## config.mk

```make
export PLATFORM = ihp-sg13g2
export DESIGN_NAME = slice_counter_arbiter_flat
export DESIGN_NICKNAME = d
export VERILOG_FILES = /design/src/rtl/slice_counter_arbiter_pkg.sv /design/src/rtl/slice_counter_arbiter_if.sv /design/src/rtl/slice_counter_arbiter_rr_pick.sv /design/src/rtl/slice_counter_arbiter.sv /design/src/flat_wrapper.sv
export SDC_FILE = /design/constraint.sdc
export NUM_CORES = 1
export LEC_CHECK = 0
export ABC_AREA = 1
export BUFFER_PORTS_ARGS = -buffer_cell sg13g2_buf_4
export CAP_MARGIN = 15
export CORE_MARGIN = 20
export CORE_UTILIZATION = 45
export DETAILED_ROUTE_END_ITERATION = 8
export PLACE_DENSITY_LB_ADDON = 0.2
export RECOVER_POWER = 25
export SYNTH_ARGS = -nofsm -noshare
export SYNTH_HDL_FRONTEND = slang
export SYNTH_HIERARCHICAL = 1
export SYNTH_SLANG_ARGS = --single-unit
```

## constraint.sdc

```tcl
create_clock -name CLK -period 1.6 [get_ports CLK]
set_input_delay 0.16 -clock CLK [delete_from_list [all_inputs] [get_ports CLK]]
set_output_delay 0.16 -clock CLK [all_outputs]
set_load 0.02 [all_outputs]
```

## src/rtl/slice_counter_arbiter_pkg.sv

```systemverilog
// Shared constants for the time-slice arbiter: FSM encoding, counter width
// and the codes that record why a slice ended.
package slice_counter_arbiter_pkg;

   localparam int CNT_W = 4;

   localparam logic [1:0] ST_IDLE    = 2'd0;
   localparam logic [1:0] ST_GRANT   = 2'd1;
   localparam logic [1:0] ST_HANDOFF = 2'd2;

   localparam logic [1:0] CAUSE_NONE   = 2'd0;
   localparam logic [1:0] CAUSE_REL    = 2'd1;
   localparam logic [1:0] CAUSE_DROP   = 2'd2;
   localparam logic [1:0] CAUSE_EXPIRE = 2'd3;

endpackage

```

## src/rtl/slice_counter_arbiter_if.sv

```systemverilog
// Bundle between requesting clients, the shared 4-bit counter and the arbiter.
interface slice_counter_arbiter_if #(
   parameter int N_REQ = 4,
   parameter int IDW   = 2
);
   import slice_counter_arbiter_pkg::*;

   // Handshake: REQ is a level held by a client for as long as it wants the
   // counter; GNT is the one-hot answer and stays high while that client owns
   // the slice. A grant ends when the owner pulses REL, drops REQ, or the
   // quantum runs out; GNT then goes low for at least one cycle.
   logic [N_REQ-1:0] REQ;
   logic [N_REQ-1:0] REL;
   logic [CNT_W-1:0] SLICE_LEN;
   logic [CNT_W-1:0] CNT_Q;
   logic             CNT_EN;
   logic             CNT_CLR;
   logic [N_REQ-1:0] GNT;
   logic             GNT_VLD;
   logic [IDW-1:0]   GNT_ID;
   logic             EXPIRE;
   logic             ERR;
   logic [1:0]       STATE;

   modport master (
      output REQ, REL, SLICE_LEN, CNT_Q,
      input  CNT_EN, CNT_CLR, GNT, GNT_VLD, GNT_ID, EXPIRE, ERR, STATE
   );

   modport slave (
      input  REQ, REL, SLICE_LEN, CNT_Q,
      output CNT_EN, CNT_CLR, GNT, GNT_VLD, GNT_ID, EXPIRE, ERR, STATE
   );

endinterface

```

## src/rtl/slice_counter_arbiter_rr_pick.sv

```systemverilog
// Round-robin winner search: first set request at or above the pointer,
// wrapping from N_REQ-1 back to 0.
module slice_counter_arbiter_rr_pick #(
   parameter int N_REQ = 4,
   parameter int IDW   = 2
) (
   input  logic [N_REQ-1:0] req,
   input  logic [IDW-1:0]   ptr,
   output logic [IDW-1:0]   win,
   output logic             any
);

   always_comb begin
      win = '0;
      any = 1'b0;
      // Walk offsets from the far end so the closest request is written last.
      for (int i = N_REQ - 1; i >= 0; i--) begin
         if (req[(int'(ptr) + i) % N_REQ]) begin
            win = IDW'((int'(ptr) + i) % N_REQ);
            any = 1'b1;
         end
      end
   end

endmodule

```

## src/rtl/slice_counter_arbiter.sv

```systemverilog
// Time-slice arbiter sharing one external 4-bit counter between N_REQ clients,
// with a shadow count that flags any disagreement with the counter output.
module slice_counter_arbiter #(
   parameter int N_REQ = 4,
   parameter int IDW   = 2
) (
   input  logic                   CLK,
   input  logic                   RST,
   slice_counter_arbiter_if.slave bus
);
   import slice_counter_arbiter_pkg::*;

   logic [1:0]       state;
   logic [N_REQ-1:0] gnt;
   logic             gnt_vld;
   logic [IDW-1:0]   owner;
   logic [IDW-1:0]   ptr;
   logic [IDW-1:0]   next_ptr;
   logic [CNT_W-1:0] len_q;
   logic [CNT_W-1:0] shadow;
   logic             expire;
   logic             err;
   logic [1:0]       cause;
   logic [IDW-1:0]   win;
   logic             any;
   logic [N_REQ-1:0] win_onehot;

   slice_counter_arbiter_rr_pick #(.N_REQ(N_REQ), .IDW(IDW)) u_pick (
      .req (bus.REQ),
      .ptr (ptr),
      .win (win),
      .any (any)
   );

   assign win_onehot = {{(N_REQ-1){1'b0}}, 1'b1} << win;
   assign next_ptr   = (owner == IDW'(N_REQ - 1)) ? '0 : owner + 1'b1;

   // Release outranks expiry, so a coincident REL/drop never pulses EXPIRE.
   always_comb begin
      cause = CAUSE_NONE;
      if (bus.REL[owner])       cause = CAUSE_REL;
      else if (!bus.REQ[owner]) cause = CAUSE_DROP;
      else if (shadow == len_q) cause = CAUSE_EXPIRE;
   end

   always_ff @(posedge CLK or negedge RST) begin
      if (!RST) begin
         state   <= ST_IDLE;
         gnt     <= '0;
         gnt_vld <= 1'b0;
         owner   <= '0;
         ptr     <= '0;
         len_q   <= '0;
         shadow  <= '0;
         expire  <= 1'b0;
         err     <= 1'b0;
      end else begin
         case (state)
            ST_GRANT: begin
               shadow <= shadow + 1'b1;
               if (bus.CNT_Q != shadow) err <= 1'b1;
               if (cause != CAUSE_NONE) begin
                  state   <= ST_HANDOFF;
                  gnt     <= '0;
                  gnt_vld <= 1'b0;
                  ptr     <= next_ptr;
                  shadow  <= '0;
                  expire  <= (cause == CAUSE_EXPIRE);
               end
            end
            ST_IDLE, ST_HANDOFF: begin
               expire <= 1'b0;
               if (any) begin
                  state   <= ST_GRANT;
                  gnt     <= win_onehot;
                  gnt_vld <= 1'b1;
                  owner   <= win;
                  len_q   <= bus.SLICE_LEN;
                  shadow  <= '0;
               end else begin
                  state <= ST_IDLE;
               end
            end
            default: state <= ST_IDLE;
         endcase
      end
   end

   // Counter runs only while a grant is live; outside it, clear is held.
   assign bus.CNT_EN  = (state == ST_GRANT);
   assign bus.CNT_CLR = (state == ST_GRANT);
   assign bus.GNT     = gnt;
   assign bus.GNT_VLD = gnt_vld;
   assign bus.GNT_ID  = owner;
   assign bus.EXPIRE  = expire;
   assign bus.ERR     = err;
   assign bus.STATE   = state;

endmodule

```

## src/flat_wrapper.sv

```systemverilog
// flat-port wrapper written by rule: the top's interface ports become plain ports
module slice_counter_arbiter_flat import slice_counter_arbiter_pkg::*;
#(
   parameter int N_REQ = 4,
   parameter int IDW   = 2
)
  (CLK, RST, bus_REQ, bus_REL, bus_SLICE_LEN, bus_CNT_Q, bus_CNT_EN, bus_CNT_CLR, bus_GNT, bus_GNT_VLD, bus_GNT_ID, bus_EXPIRE, bus_ERR, bus_STATE);
  slice_counter_arbiter_if #(.N_REQ(N_REQ), .IDW(IDW)) bus_i ();
  input  logic CLK;
  input  logic RST;
  input wire logic [$bits(bus_i.REQ)-1:0] bus_REQ;
  input wire logic [$bits(bus_i.REL)-1:0] bus_REL;
  input wire logic [$bits(bus_i.SLICE_LEN)-1:0] bus_SLICE_LEN;
  input wire logic [$bits(bus_i.CNT_Q)-1:0] bus_CNT_Q;
  output wire logic [$bits(bus_i.CNT_EN)-1:0] bus_CNT_EN;
  output wire logic [$bits(bus_i.CNT_CLR)-1:0] bus_CNT_CLR;
  output wire logic [$bits(bus_i.GNT)-1:0] bus_GNT;
  output wire logic [$bits(bus_i.GNT_VLD)-1:0] bus_GNT_VLD;
  output wire logic [$bits(bus_i.GNT_ID)-1:0] bus_GNT_ID;
  output wire logic [$bits(bus_i.EXPIRE)-1:0] bus_EXPIRE;
  output wire logic [$bits(bus_i.ERR)-1:0] bus_ERR;
  output wire logic [$bits(bus_i.STATE)-1:0] bus_STATE;
  assign bus_i.REQ = bus_REQ;
  assign bus_i.REL = bus_REL;
  assign bus_i.SLICE_LEN = bus_SLICE_LEN;
  assign bus_i.CNT_Q = bus_CNT_Q;
  assign bus_CNT_EN = bus_i.CNT_EN;
  assign bus_CNT_CLR = bus_i.CNT_CLR;
  assign bus_GNT = bus_i.GNT;
  assign bus_GNT_VLD = bus_i.GNT_VLD;
  assign bus_GNT_ID = bus_i.GNT_ID;
  assign bus_EXPIRE = bus_i.EXPIRE;
  assign bus_ERR = bus_i.ERR;
  assign bus_STATE = bus_i.STATE;
  slice_counter_arbiter #(.N_REQ(N_REQ), .IDW(IDW)) u_core (.CLK(CLK), .RST(RST), .bus(bus_i));
endmodule
```

== Yosys cells after proc, flatten, opt, wreduce, memory -nomap -nowiden ==
Cells that the tools add are included.

* Output and inout port bits: 13
* Flip-flop bits (word level): 21
* Logic and storage cells: 85

* Bitwise gates (word level): 3
* Shift-type cells: 1
* Add/sub/neg operators: 5
* Equal/unequal tests: 8
* Reductions and logical operators: 13
* Mux-type cells: 41
* Order comparisons: 5

{| class="wikitable"
|+ Operators by type and width
! cell !! count
|-
| $mux W2 || 9
|-
| $mux W1 || 17
|-
| $mux W4 || 4
|-
| $pmux W4 S2 || 2
|-
| $bmux W1 S2 || 6
|-
| $lt A3 B4 Y1 const B || 3
|-
| $reduce_and A2 Y1 || 5
|-
| $reduce_or A2 Y1 || 4
|-
| $eq A2 B2 Y1 const B || 3
|-
| $lt A2 B3 Y1 const B || 2
|-
| $add A2 B1 Y2 const B || 2
|-
| $add A2 B2 Y2 const B || 2
|-
| $add A4 B1 Y4 const B || 1
|-
| $eq A4 B4 Y1 || 1
|-
| $ne A2 B1 Y1 const B || 2
|-
| $ne A4 B4 Y1 || 1
|-
| $pmux W1 S2 || 2
|-
| $pmux W2 S2 || 1
|-
| $reduce_bool A2 Y1 || 2
|-
| $shl A1 B2 Y4 const A || 1
|-
| $and A1 B1 Y1 const A || 3
|-
| $reduce_and A3 Y1 || 1
|-
| $eq A2 B1 Y1 const B || 1
|-
| $logic_not A2 Y1 || 1
|}

== Depth between registers and ports, before layout ==
Gate-level depths: netlist (run 1).

* Depth in word-level cells: 13
* Depth in mapped cells: 14
* Depth with buffers taken out: 13

== By module ==
Netlist (run 1), hierarchy kept.

{| class="wikitable"
|+ By module, submodules not included
! module !! cells each !! sequential area each (um^2) !! area each (um^2) !! instances
|-
| slice_counter_arbiter || 119 || 1028.8 || 1937.8 || 1
|-
| slice_counter_arbiter_rr_pick || 38 || 0.0 || 401.0 || 1
|}

== Least setup slack after synthesis (run 1) ==
Ideal clock, no wire load.

* Path type: register to register
* From: register u_core.ptr[0]
* To: register u_core.len_q[3]
* Data arrival time: 1.001 ns
* Period minus slack after synthesis: 1.122 ns
* Library setup time: 0.122 ns
* Required time: 1.478 ns
* Stages on the path, launching flop included: 10
* Path slack: 0.478 ns
* Buffers on the path: 2
* Cell sequence: dfrbpq_1 > buf_16 > inv_4 > nand2_1 > nand2_2 > nor2_1 > nand2_1 > nand2_2 > buf_1 > mux2_1

* Cells in the longest elaborated chain, start to end: 9
* Elaborated cells between the ends (all ways): 19
* Classes of those cells: add/sub (3); mux (15); reduce/logical (1)

{| class="wikitable"
|+ Ends and longest elaborated chain
! item !! line !! source
|-
| start: declaration || slice_counter_arbiter.sv:17 || <nowiki>logic [IDW-1:0] ptr;</nowiki>
|-
| start signal: assignment || slice_counter_arbiter.sv:66 || <nowiki>ptr <= next_ptr;</nowiki>
|-
| $add A2 B2 Y2 || slice_counter_arbiter_rr_pick.sv:18 || <nowiki>if (req[(int'(ptr) + i) % N_REQ]) begin</nowiki>
|-
| $bmux W1 S2 || slice_counter_arbiter_rr_pick.sv:18 ||
|-
| $mux W1 (not written as such) (2 in series) || slice_counter_arbiter_rr_pick.sv:18 ||
|-
| $mux W1 (3 in series) || slice_counter_arbiter_rr_pick.sv:18 ||
|-
| $mux W1 * || slice_counter_arbiter_rr_pick.sv:18 ||
|-
| named net u_core.any || slice_counter_arbiter.sv:25 || <nowiki>logic any;</nowiki>
|-
| $reduce_and A2 Y1 (no source line) * || -- ||
|-
| end signal: assignment || slice_counter_arbiter.sv:78 || <nowiki>len_q <= bus.SLICE_LEN;</nowiki>
|-
| end: declaration || slice_counter_arbiter.sv:19 || <nowiki>logic [CNT_W-1:0] len_q;</nowiki>
|}

The timed path passes the listed nets; every way through them passes the cells marked *. The select of a mux whose other input is x is not followed.
A chain may end at the register's enable or synchronous reset.

== Final worst setup path (run 1) ==
* From: register u_core.ptr[0]
* To: register u_core.gnt[1], in the netlist u_core/bus.GNT[1]

* Cells in the longest elaborated chain, start to end: 11
* Elaborated cells between the ends (all ways): 27
* Classes of those cells: add/sub (3); eq/ne (1); shift (1); mux (21); reduce/logical (1)

{| class="wikitable"
|+ Ends and longest elaborated chain
! item !! line !! source
|-
| $add A2 B2 Y2 || slice_counter_arbiter_rr_pick.sv:18, slice_counter_arbiter_rr_pick.sv:19 ||
|-
| $bmux W1 S2 || slice_counter_arbiter_rr_pick.sv:18 ||
|-
| $mux W1 (not written as such) (2 in series) || slice_counter_arbiter_rr_pick.sv:18 ||
|-
| $mux W2 (3 in series) || slice_counter_arbiter_rr_pick.sv:18 ||
|-
| $mux W2 * || slice_counter_arbiter_rr_pick.sv:18 ||
|-
| named net u_core.win[0] || slice_counter_arbiter.sv:24 || <nowiki>logic [IDW-1:0] win;</nowiki>
|-
| $shl A1 B2 Y4 * || slice_counter_arbiter.sv:35 || <nowiki>assign win_onehot = {{(N_REQ-1){1'b0}}, 1'b1} << win;</nowiki>
|-
| $mux W4 * || slice_counter_arbiter.sv:73 || <nowiki>if (any) begin</nowiki>
|-
| $pmux W4 S2 * || slice_counter_arbiter.sv:58 || <nowiki>case (state)</nowiki>
|-
| end signal: assignment || slice_counter_arbiter.sv:75 || <nowiki>gnt <= win_onehot;</nowiki>
|-
| end: declaration || slice_counter_arbiter.sv:14 || <nowiki>logic [N_REQ-1:0] gnt;</nowiki>
|}

Marked as above.

==> results of run 1 <==
## final timing paths
path                                            start                               end  slack [ps]  cells after the start
hold reg to reg            u_core/bus.ERR$_DFFE_PN0P_        u_core/bus.ERR$_DFFE_PN0P_         290                      2
min in group asynchronous                         RST  u_core/bus.GNT_ID[0]$_DFFE_PN0P_         210                      1
hold / removal                       bus_SLICE_LEN[3]       u_core/len_q[3]$_DFFE_PN0P_         170                      2
max in group asynchronous                         RST      u_core/shadow[0]$_DFFE_PN0P_        1080                      2
setup / recovery            u_core/ptr[0]$_DFFE_PN0P_     u_core/bus.GNT[1]$_DFFE_PN0P_         250                     12
setup reg to reg            u_core/ptr[0]$_DFFE_PN0P_     u_core/bus.GNT[1]$_DFFE_PN0P_         250                     12
## per-stage QoR
stage | instance area, µm² | hold WS, ps | instances
after detailed placement | 2740 | 284 | 190
final | 2820 | 167 | 198
after global placement | 2740 | 278 | 190
after CTS | 2830 | 153 | 198
after floorplan | 2340 | 257 | 157
after global routing | 2820 | 154 | 198
## registers in the layout, summed over array words and instances (netlist names)
name	count
u_core/ptr	2
u_core/bus.GNT	4
u_core/bus.EXPIRE	1
u_core/bus.STATE	2
u_core/shadow	4
u_core/bus.GNT_ID	2
u_core/bus.GNT_VLD	1
u_core/bus.ERR	1
u_core/len_q	4
## per-layer routing
| metal | global-route usage | vias to the layer above |
|---|---|---|
| Metal2 | 0.154 | 497 |
| Metal4 | 0 | 0 |
| Metal3 | 0.0727 | 10 |
| Metal5 | 0 | - |
| Metal1 | - | 591 |
## layout make-up
class                   instances  area (µm²)  share of cell area
clock buffers                   5        72.6              0.0257
clock inverters                 3        16.3             0.00578
inverters                      19         109              0.0386
multi-input cells             113        1120               0.396
flip-flops and latches         21        1030               0.364
repair buffers                 37         479               0.170
## cell usage after synthesis
| library cell | n |
|---|---|
| buf_8 | 1 |
| nand2b_1 | 1 |
| buf_1 | 2 |
| mux2_1 | 4 |
| nor3_2 | 2 |
| nor2_2 | 7 |
| nor2_1 | 15 |
| inv_4 | 1 |
| xnor2_1 | 4 |
| nor3_1 | 4 |
| o21ai_1 | 9 |
| nor4_1 | 1 |
| inv_1 | 18 |
| nand2_1 | 27 |
| a21oi_1 | 5 |
| a21o_1 | 1 |
| dfrbpq_1 | 21 |
| nor2b_1 | 1 |
| nand3_1 | 7 |
| xor2_1 | 9 |
| nand4_1 | 2 |
| buf_16 | 1 |
| nand2_2 | 14 |
## power groups by stage
stage	sequential [mW]	combinational [mW]	clock (mW)
6_report	1.09	1.01	0.237
5_1_grt	1.11	1.13	0.263
4_1_cts	1.09	1.01	0.244
3_5_place_dp	1.10	1.01	0
3_3_place_gp	1.10	0.970	0
2_1_floorplan	1.10	0.752	0
## worst max-delay path, stage by stage (launching register included)
cell      delay, ps
dfrbpq_1        270
buf_1           180
xnor2_1         150
nand2_2          90
nand2_2          50
nand2_2          60
nand2_2          40
nand2_2          40
nand2_2          40
inv_1            60
nor3_1          120
nand2_1          80
nand2_1          40
## cell families after synthesis
kind of cell | synth area share
muxes | 0.0310
DFF | 0.440
and+or+nand+nor | 0.306
AOI/OAI and AO/OA | 0.0597
xor gates and xnor gates | 0.0807
buffers and inverters | 0.0822
==> out/metrics.cfg, run 1 <==
[die]
core_um2 = 4870
start_util = 0.481
rows = 18
boundaryPins = 31
die_w_um = 112
die_y_um = 112
tap_cells = 0
die_area_um2 = 12600

[drt]
ant_nets = 0
drc = 0
drt-metal2-wl_mm = 2.64
drtIter0Drc = 43
wl_metal4_um = 36
via_per_inst = 5.55
wl_per_cell_um = 22.3
metal3_length_mm = 1.74
wirelength_mm = 4.41
dr_total_vias = 1098
drt-pass1-iter-count = 4
top_layer = Metal4

[setup_path]
crit_path_start_kind = flop
worst_ep_required_time_ps = 1670
critPathMaxFanout = 6
cp-end-kind = flop
cp.arrival_ps = 1420
critPathKind = flop to flop

[synthesis]
ys_types = 23
seq_area_frac_synth = 0.440
yosys_register_bits = 21
synth.avg_cell_area_um2 = 14.9
synth_top_cell_by_area = dfrbpq_1
yosys-top-cells-area = dfrbpq_1 (44%), nand2_1 (8.4%), nand2_2 (6.5%), xor2_1 (5.6%), nor2_1 (4.7%)
synth_area_um2 = 2340
yosys_warnings = 5
syn-num-nets = 175
synth_top_area_frac = 0.440
synthCells = 157

[layout]
drive_gt1_frac = 0.293
nNetsFinal = 215
area_growth_pct = 20.7
n_antenna_cell = 0
layout_commonest_cell = buf_4
fillers = 275
final_util = 0.580
mostFrequentLayoutCells = buf_4 (34), nand2_1 (27), inv_1 (21), dfrbpq_1 (21), nor2_1 (15)

[power_and_ir_drop]
combPwrFrac = 0.433
ir_worst_vdd_mv = 3.97
p_seq_frac = 0.466
p_sw_mw = 0.828
powerDensity_nw_per_um2 = 827
p_leak_nw = 146
swShare = 0.354
p_clk_frac = 0.101
p_total_mw = 2.33
p_int_mw = 1.51

[global_route]
track_usage = 0.0539
grt_pass1_wl_mm = 7.44
grt-ovfl-total = 0
grt_antenna_before_repair = 0
grt_pass1_vias = 1167
grt_max_degree = 9

[clocking]
clkSinkCount = 21
cts.htree.levels = 2
clk_latency_ps = 190
cts_buffers = 5
cts_setup_buffers = 0
cts_root_buf = buf_4
holdBufCountCts = 0
ctsLongestPathBuffers = 2
clkTransAtPathRegs_ps = 50
cts_tree = done
postCtsResizedCells = 0

[timing]
rsz0062_at_grt = no
final_hold_viol_count = 0
period_needed_ps = 1350
slew_headroom = 0.907
finalSetupViolCount = 0
worst_slew_pin_slew_ps = 232
setup_ws_ps = 249
max_freq_ghz = 0.740
tns_ps = 0
slew_violations = 0
period_share = 0.844
drv_fanout = 0
fin_worst_skew_ps = 6.23

[placed_design]
routabilityCongestion = 0.494
place.port_buffers = 30
post-dp-hpwl_mm = 3.70
pre_cts_ws_ps = 293

[job]
maxCapViolCount = 0

[outcome]
status = finished clean

[worst_hold_path]
hold_path.class = input pin to flop

Power figures use the tool's default switching activity.
==> inputs of run 2 (changes only) <==
==> constraint.sdc (replaced) <==
create_clock -name CLK -period 1.4 [get_ports CLK]
set_input_delay 0.14 -clock CLK [delete_from_list [all_inputs] [get_ports CLK]]
set_output_delay 0.14 -clock CLK [all_outputs]
set_load 0.02 [all_outputs]
==> run 2 against run 1 <==
  * Global-route usage decreased by 0.32 points
  * Largest power group unchanged
  * Maximum frequency rose by 5.8%
  * Flip-flop and latch count is the same
  * Non-clock buffer count is the same
  * Largest cell class unchanged
  * Hold slack lost 23 ps
  * Clock skew decreased by 1.8 ps
  * Clock power grew 14%
  * Final cell count unchanged
  * Cell area grew 0.19%
==> out/metrics.cfg, run 2 (synthesis gave the netlist of run 1 again) <==
[global_route]
track_usage = 0.0508
grt_antenna_before_repair = 0
grt_pass1_wl_mm = 7.01
grt_pass1_vias = 1094
grt-ovfl-total = 0
grt_max_degree = 9

[die]
rows = 18
die_area_um2 = 12600
die_w_um = 112
boundaryPins = 31
tap_cells = 0
core_um2 = 4870
start_util = 0.481
die_y_um = 112

[timing]
period_share = 0.912
final_hold_viol_count = 0
finalSetupViolCount = 0
slew_violations = 0
worst_slew_pin_slew_ps = 226
tns_ps = 0
fin_worst_skew_ps = 4.38
drv_fanout = 0
period_needed_ps = 1280
slew_headroom = 0.910
rsz0062_at_grt = no
max_freq_ghz = 0.783
whs_ps = 144
setup_ws_ps = 123

[power_and_ir_drop]
p_total_mw = 2.69
ir_worst_vdd_mv = 11.8
p_sw_mw = 0.953
powerDensity_nw_per_um2 = 951
swShare = 0.354
p_clk_frac = 0.101
p_seq_frac = 0.464
combPwrFrac = 0.435
p_int_mw = 1.74
p_leak_nw = 143

[setup_path]
max_stage_delay_ps = 240
path_cells = buf_2 > xnor2_1 > nand2_2 > nand2_2 > nand2_2 > nand2_2 > nand2_2 > nand2_2 > inv_1 > nor3_1 > nand2_1 > nand2_1
reg2reg_from = u_core/ptr[0]$_DFFE_PN0P_
crit_top_cell = nand2_2
cp.arrival_ps = 1340
cpMaxStageDelayCell = dfrbpq_2
r2r_end = u_core/bus.GNT[3]$_DFFE_PN0P_
critPathMaxFanout = 6
worst_ep_required_time_ps = 1470
r2r_cells = 12
reg2reg_setup_slack_ps = 120
crit_path_start_kind = flop
critPathKind = flop to flop
cp-end-kind = flop

[clocking]
cts.htree.levels = 2
ctsLongestPathBuffers = 2
clkSinkCount = 21
clkTransAtPathRegs_ps = 40
cts_tree = done
cts_buffers = 5
cts_root_buf = buf_4
clk_latency_ps = 190

[drt]
wl_per_cell_um = 22.3
drt-pass1-iter-count = 4
ant_nets = 0
drtIter0Drc = 72
drc = 0
via_per_inst = 5.70
wirelength_mm = 4.41
dr_total_vias = 1128

[placed_design]
dp_cells = 190
place.port_buffers = 30
post-dp-hpwl_mm = 3.65
placed_cell_area_um2 = 2740
routabilityCongestion = 0.495
pre_cts_ws_ps = 84.7

[layout]
drive_gt1_frac = 0.308
mostFrequentLayoutCells = buf_4 (34), nand2_1 (27), inv_1 (21)
layout_commonest_cell = buf_4
fillers = 281
stdcell_count = 198
nNetsFinal = 215
stdcell_area_um2 = 2830
area_growth_pct = 20.9
n_antenna_cell = 0
final_util = 0.581

[worst_hold_path]
holdPathStages = 2
hold_path.class = input pin to flop
min_from = bus_SLICE_LEN[0]
hold_path_end = u_core/len_q[0]$_DFFE_PN0P_

[outcome]
status = finished clean

[job]
maxCapViolCount = 0

==> run 2: cell types whose count changed in the layout (fill, tap and decap cells not counted) <==
cell,change
buf_1,-2
buf_2,+2
dfrbpq_1,-1
dfrbpq_2,+1
==> run 2: how the worst max path moves through the flow <==
stage | start | endpoint | slack, ps | cells after the start
6_report | u_core/ptr[0]$_DFFE_PN0P_ | u_core/bus.GNT[3]$_DFFE_PN0P_ | 120 | 12
5_1_grt | u_core/ptr[0]$_DFFE_PN0P_ | u_core/bus.GNT[3]$_DFFE_PN0P_ | 3 | 12
4_1_cts | u_core/ptr[0]$_DFFE_PN0P_ | u_core/bus.GNT[3]$_DFFE_PN0P_ | 40 | 12
3_5_place_dp | u_core/ptr[0]$_DFFE_PN0P_ | u_core/bus.GNT[3]$_DFFE_PN0P_ | 80 | 12
3_3_place_gp | u_core/ptr[0]$_DFFE_PN0P_ | u_core/bus.GNT[3]$_DFFE_PN0P_ | 190 | 12
2_1_floorplan | u_core/ptr[0]$_DFFE_PN0P_ | u_core/len_q[3]$_DFFE_PN0P_ | 280 | 9
==> run 2: routing by layer <==
metal | global-route usage | wire length (µm)
Metal3 | 0.0724 | 1730
Metal2 | 0.140 | 2560
Metal5 | 0 | 0
Metal4 | 0 | 113
==> run 2: worst max-delay path: cells and delay by family, from the launching register on <==
family | cells | cell delay (ps)
and+or+nand+nor | 9 | 600
DFF | 1 | 240
buffers and inverters | 2 | 190
xor gates and xnor gates | 1 | 140
==> run 2: what timing repair did <==
| item | in CTS | in global routing |
|---|---|---|
| hold buffers | 0 | 0 |
| resized for setup | 0 | 2 |
| setup endpoints to repair | 0 | 3 |
| setup buffers | 0 | 0 |
==> run 2: cell type report <==
| type | count | area [µm²] | area share |
|---|---|---|---|
| Sequential cell | 21 | 1030 | 0.364 |
| Clock inverter | 3 | 16.3 | 0.00577 |
| Multi-Input combinational cell | 113 | 1120 | 0.395 |
| Inverter | 19 | 109 | 0.0385 |
| Clock buffer | 5 | 72.6 | 0.0257 |
| Timing Repair Buffer | 37 | 483 | 0.171 |
==> run 2: power by group through the flow <==
stage          logic [mW]  registers (mW)  clock network [mW]
3_5_place_dp         1.16            1.26                   0
4_1_cts              1.17            1.25               0.277
5_1_grt              1.30            1.27               0.296
3_3_place_gp         1.12            1.25                   0
2_1_floorplan       0.859            1.25                   0
6_report             1.17            1.25               0.271
==> inputs of run 3 (changes only) <==
--- a/config.mk
+++ b/config.mk
@@ -6,11 +6,11 @@
 export NUM_CORES = 1
 export LEC_CHECK = 0
 export ABC_AREA = 1
-export BUFFER_PORTS_ARGS = -buffer_cell sg13g2_buf_4
 export CAP_MARGIN = 15
 export CORE_MARGIN = 20
 export CORE_UTILIZATION = 45
 export DETAILED_ROUTE_END_ITERATION = 8
+export DONT_BUFFER_PORTS = 1
 export PLACE_DENSITY_LB_ADDON = 0.2
 export RECOVER_POWER = 25
 export SYNTH_ARGS = -nofsm -noshare
==> run 3 against run 2 <==
  * Global-route usage shrank 0.36 points
  * Combinational power shrank 17%
  * Critical path depth shrank 2
  * Critical endpoint unchanged
  * Routed wire length shrank 6.9%
  * Flip-flop and latch count is the same
  * Final cell count shrank 15%
==> out/metrics.cfg, run 3 (synthesis gave the netlist of run 1 again) <==
[setup_path]
r2r_cells = 10
cpMaxStageDelayCell = dfrbpq_2
worst_ep_required_time_ps = 1470
critPathKind = flop to flop
critical_path_buf_inv_count = 2
cp-end-kind = flop
cp.depth = 10
critPathMaxFanout = 7
max_stage_delay_ps = 240
path_cells = buf_1 > xor2_1 > nand2_2 > nor2_1 > nor2_1 > o21ai_1 > inv_1 > nor3_1 > nand2_1 > nand2_1
path_delay_family = simple AND/OR/NAND/NOR gates
crit_path_start_kind = flop
cp.arrival_ps = 1320

[timing]
drv_fanout = 0
slew_headroom = 0.912
tns_ps = 0
slew_violations = 0
period_share = 0.892
period_needed_ps = 1250
rsz0062_at_grt = no
fin_worst_skew_ps = 6.64
final_hold_viol_count = 0
finalSetupViolCount = 0
worst_slew_pin_slew_ps = 221
max_freq_ghz = 0.801

[die]
rows = 18
die_y_um = 112
die_area_um2 = 12600
die_w_um = 112
tap_cells = 0
boundaryPins = 31
core_um2 = 4870
start_util = 0.481

[placed_design]
post-dp-hpwl_mm = 3.30
place.port_buffers = 0
routabilityCongestion = 0.495
dp_cells = 160

[clocking]
postCtsResizedCells = 0
cts_buffers = 5
cts.htree.levels = 2
clkSinkCount = 21
cts_setup_buffers = 0
clk_latency_ps = 190
clkTransAtPathRegs_ps = 50
holdBufCountCts = 0
cts_tree = done
cts_root_buf = buf_4
ctsLongestPathBuffers = 2

[drt]
drt-pass1-iter-count = 4
dr_total_vias = 1023
drc = 0
wirelength_mm = 4.11
wl_per_cell_um = 24.4
ant_nets = 0
via_per_inst = 6.09
drtIter0Drc = 42

[global_route]
grt_antenna_before_repair = 0
grt_pass1_vias = 920
grt_pass1_wl_mm = 6.25
grt_max_degree = 22
grt-ovfl-total = 0
track_usage = 0.0472

[layout]
n_antenna_cell = 0
area_growth_pct = 2.48
mostFrequentLayoutCells = nand2_1 (27), inv_1 (21), dfrbpq_1 (20)
layout_commonest_cell = nand2_1
nNetsFinal = 185
drive_gt1_frac = 0.179
stdcell_count = 168

[outcome]
status = finished clean

[job]
maxCapViolCount = 0

[power_and_ir_drop]
p_leak_nw = 161
ir_worst_vdd_mv = 7.27
powerDensity_nw_per_um2 = 1050

[worst_hold_path]
hold_path.class = input pin to asynchronous set/reset pin

[run 3: cell types whose count changed in the layout (fill, tap and decap cells not counted), sizes merged]
cell and delta:
buf -30
[run 3: layer usage]
metal / vias up / part of all wire / wire, µm / global-route usage
Metal1: 534 / - / - / -
Metal2: 479 / 0.56 / 2290 / 0.128
Metal3: 10 / 0.43 / 1750 / 0.0684
Metal4: 0 / 0.015 / 62 / 0.000781
Metal5: - / 0 / 0 / 0
[run 3: cell type report]
cell class / count / area (µm²)
fillers: 306 / 2470
multi-input cells: 113 / 1120
repair buffers: 7 / 50.8
clock buffers: 5 / 72.6
clock inverters: 3 / 16.3
flip-flops and latches: 21 / 1030
inverters: 19 / 109
[run 3: worst paths after layout]
check	start	endpoint	slack (ps)
min in group CLK	bus_SLICE_LEN[3]	u_core/len_q[3]$_DFFE_PN0P_	70
max	u_core/ptr[0]$_DFFE_PN0P_	u_core/bus.GNT[3]$_DFFE_PN0P_	150
max in group asynchronous	RST	u_core/bus.STATE[1]$_DFFE_PN0P_	1330
min	RST	u_core/len_q[3]$_DFFE_PN0P_	40
min reg2reg	u_core/len_q[3]$_DFFE_PN0P_	u_core/len_q[3]$_DFFE_PN0P_	330
max reg2reg	u_core/ptr[0]$_DFFE_PN0P_	u_core/bus.GNT[3]$_DFFE_PN0P_	150
[run 3: where the power goes]
part           internal, mW  switching (mW)
Clock                 0.138           0.139
Combinational         0.370           0.597
Sequential             1.10           0.170
Total                  1.61           0.906
[run 3: stage by stage]
stage / power, mW / util / hold WS, ps / instance area, µm² / worst slack [ps]
6_report: 2.51 / 0.493 / 42.9 / 2400 / 152
5_1_grt: 2.67 / 0.493 / 32.2 / 2400 / 25.8
4_1_cts: 2.53 / 0.492 / 51.4 / 2400 / 80.0
3_5_place_dp: 2.25 / 0.474 / 250 / 2310 / 101
3_3_place_gp: 2.22 / 0.474 / 250 / 2310 / 139
2_1_floorplan: 2.11 / - / 237 / 2340 / 278
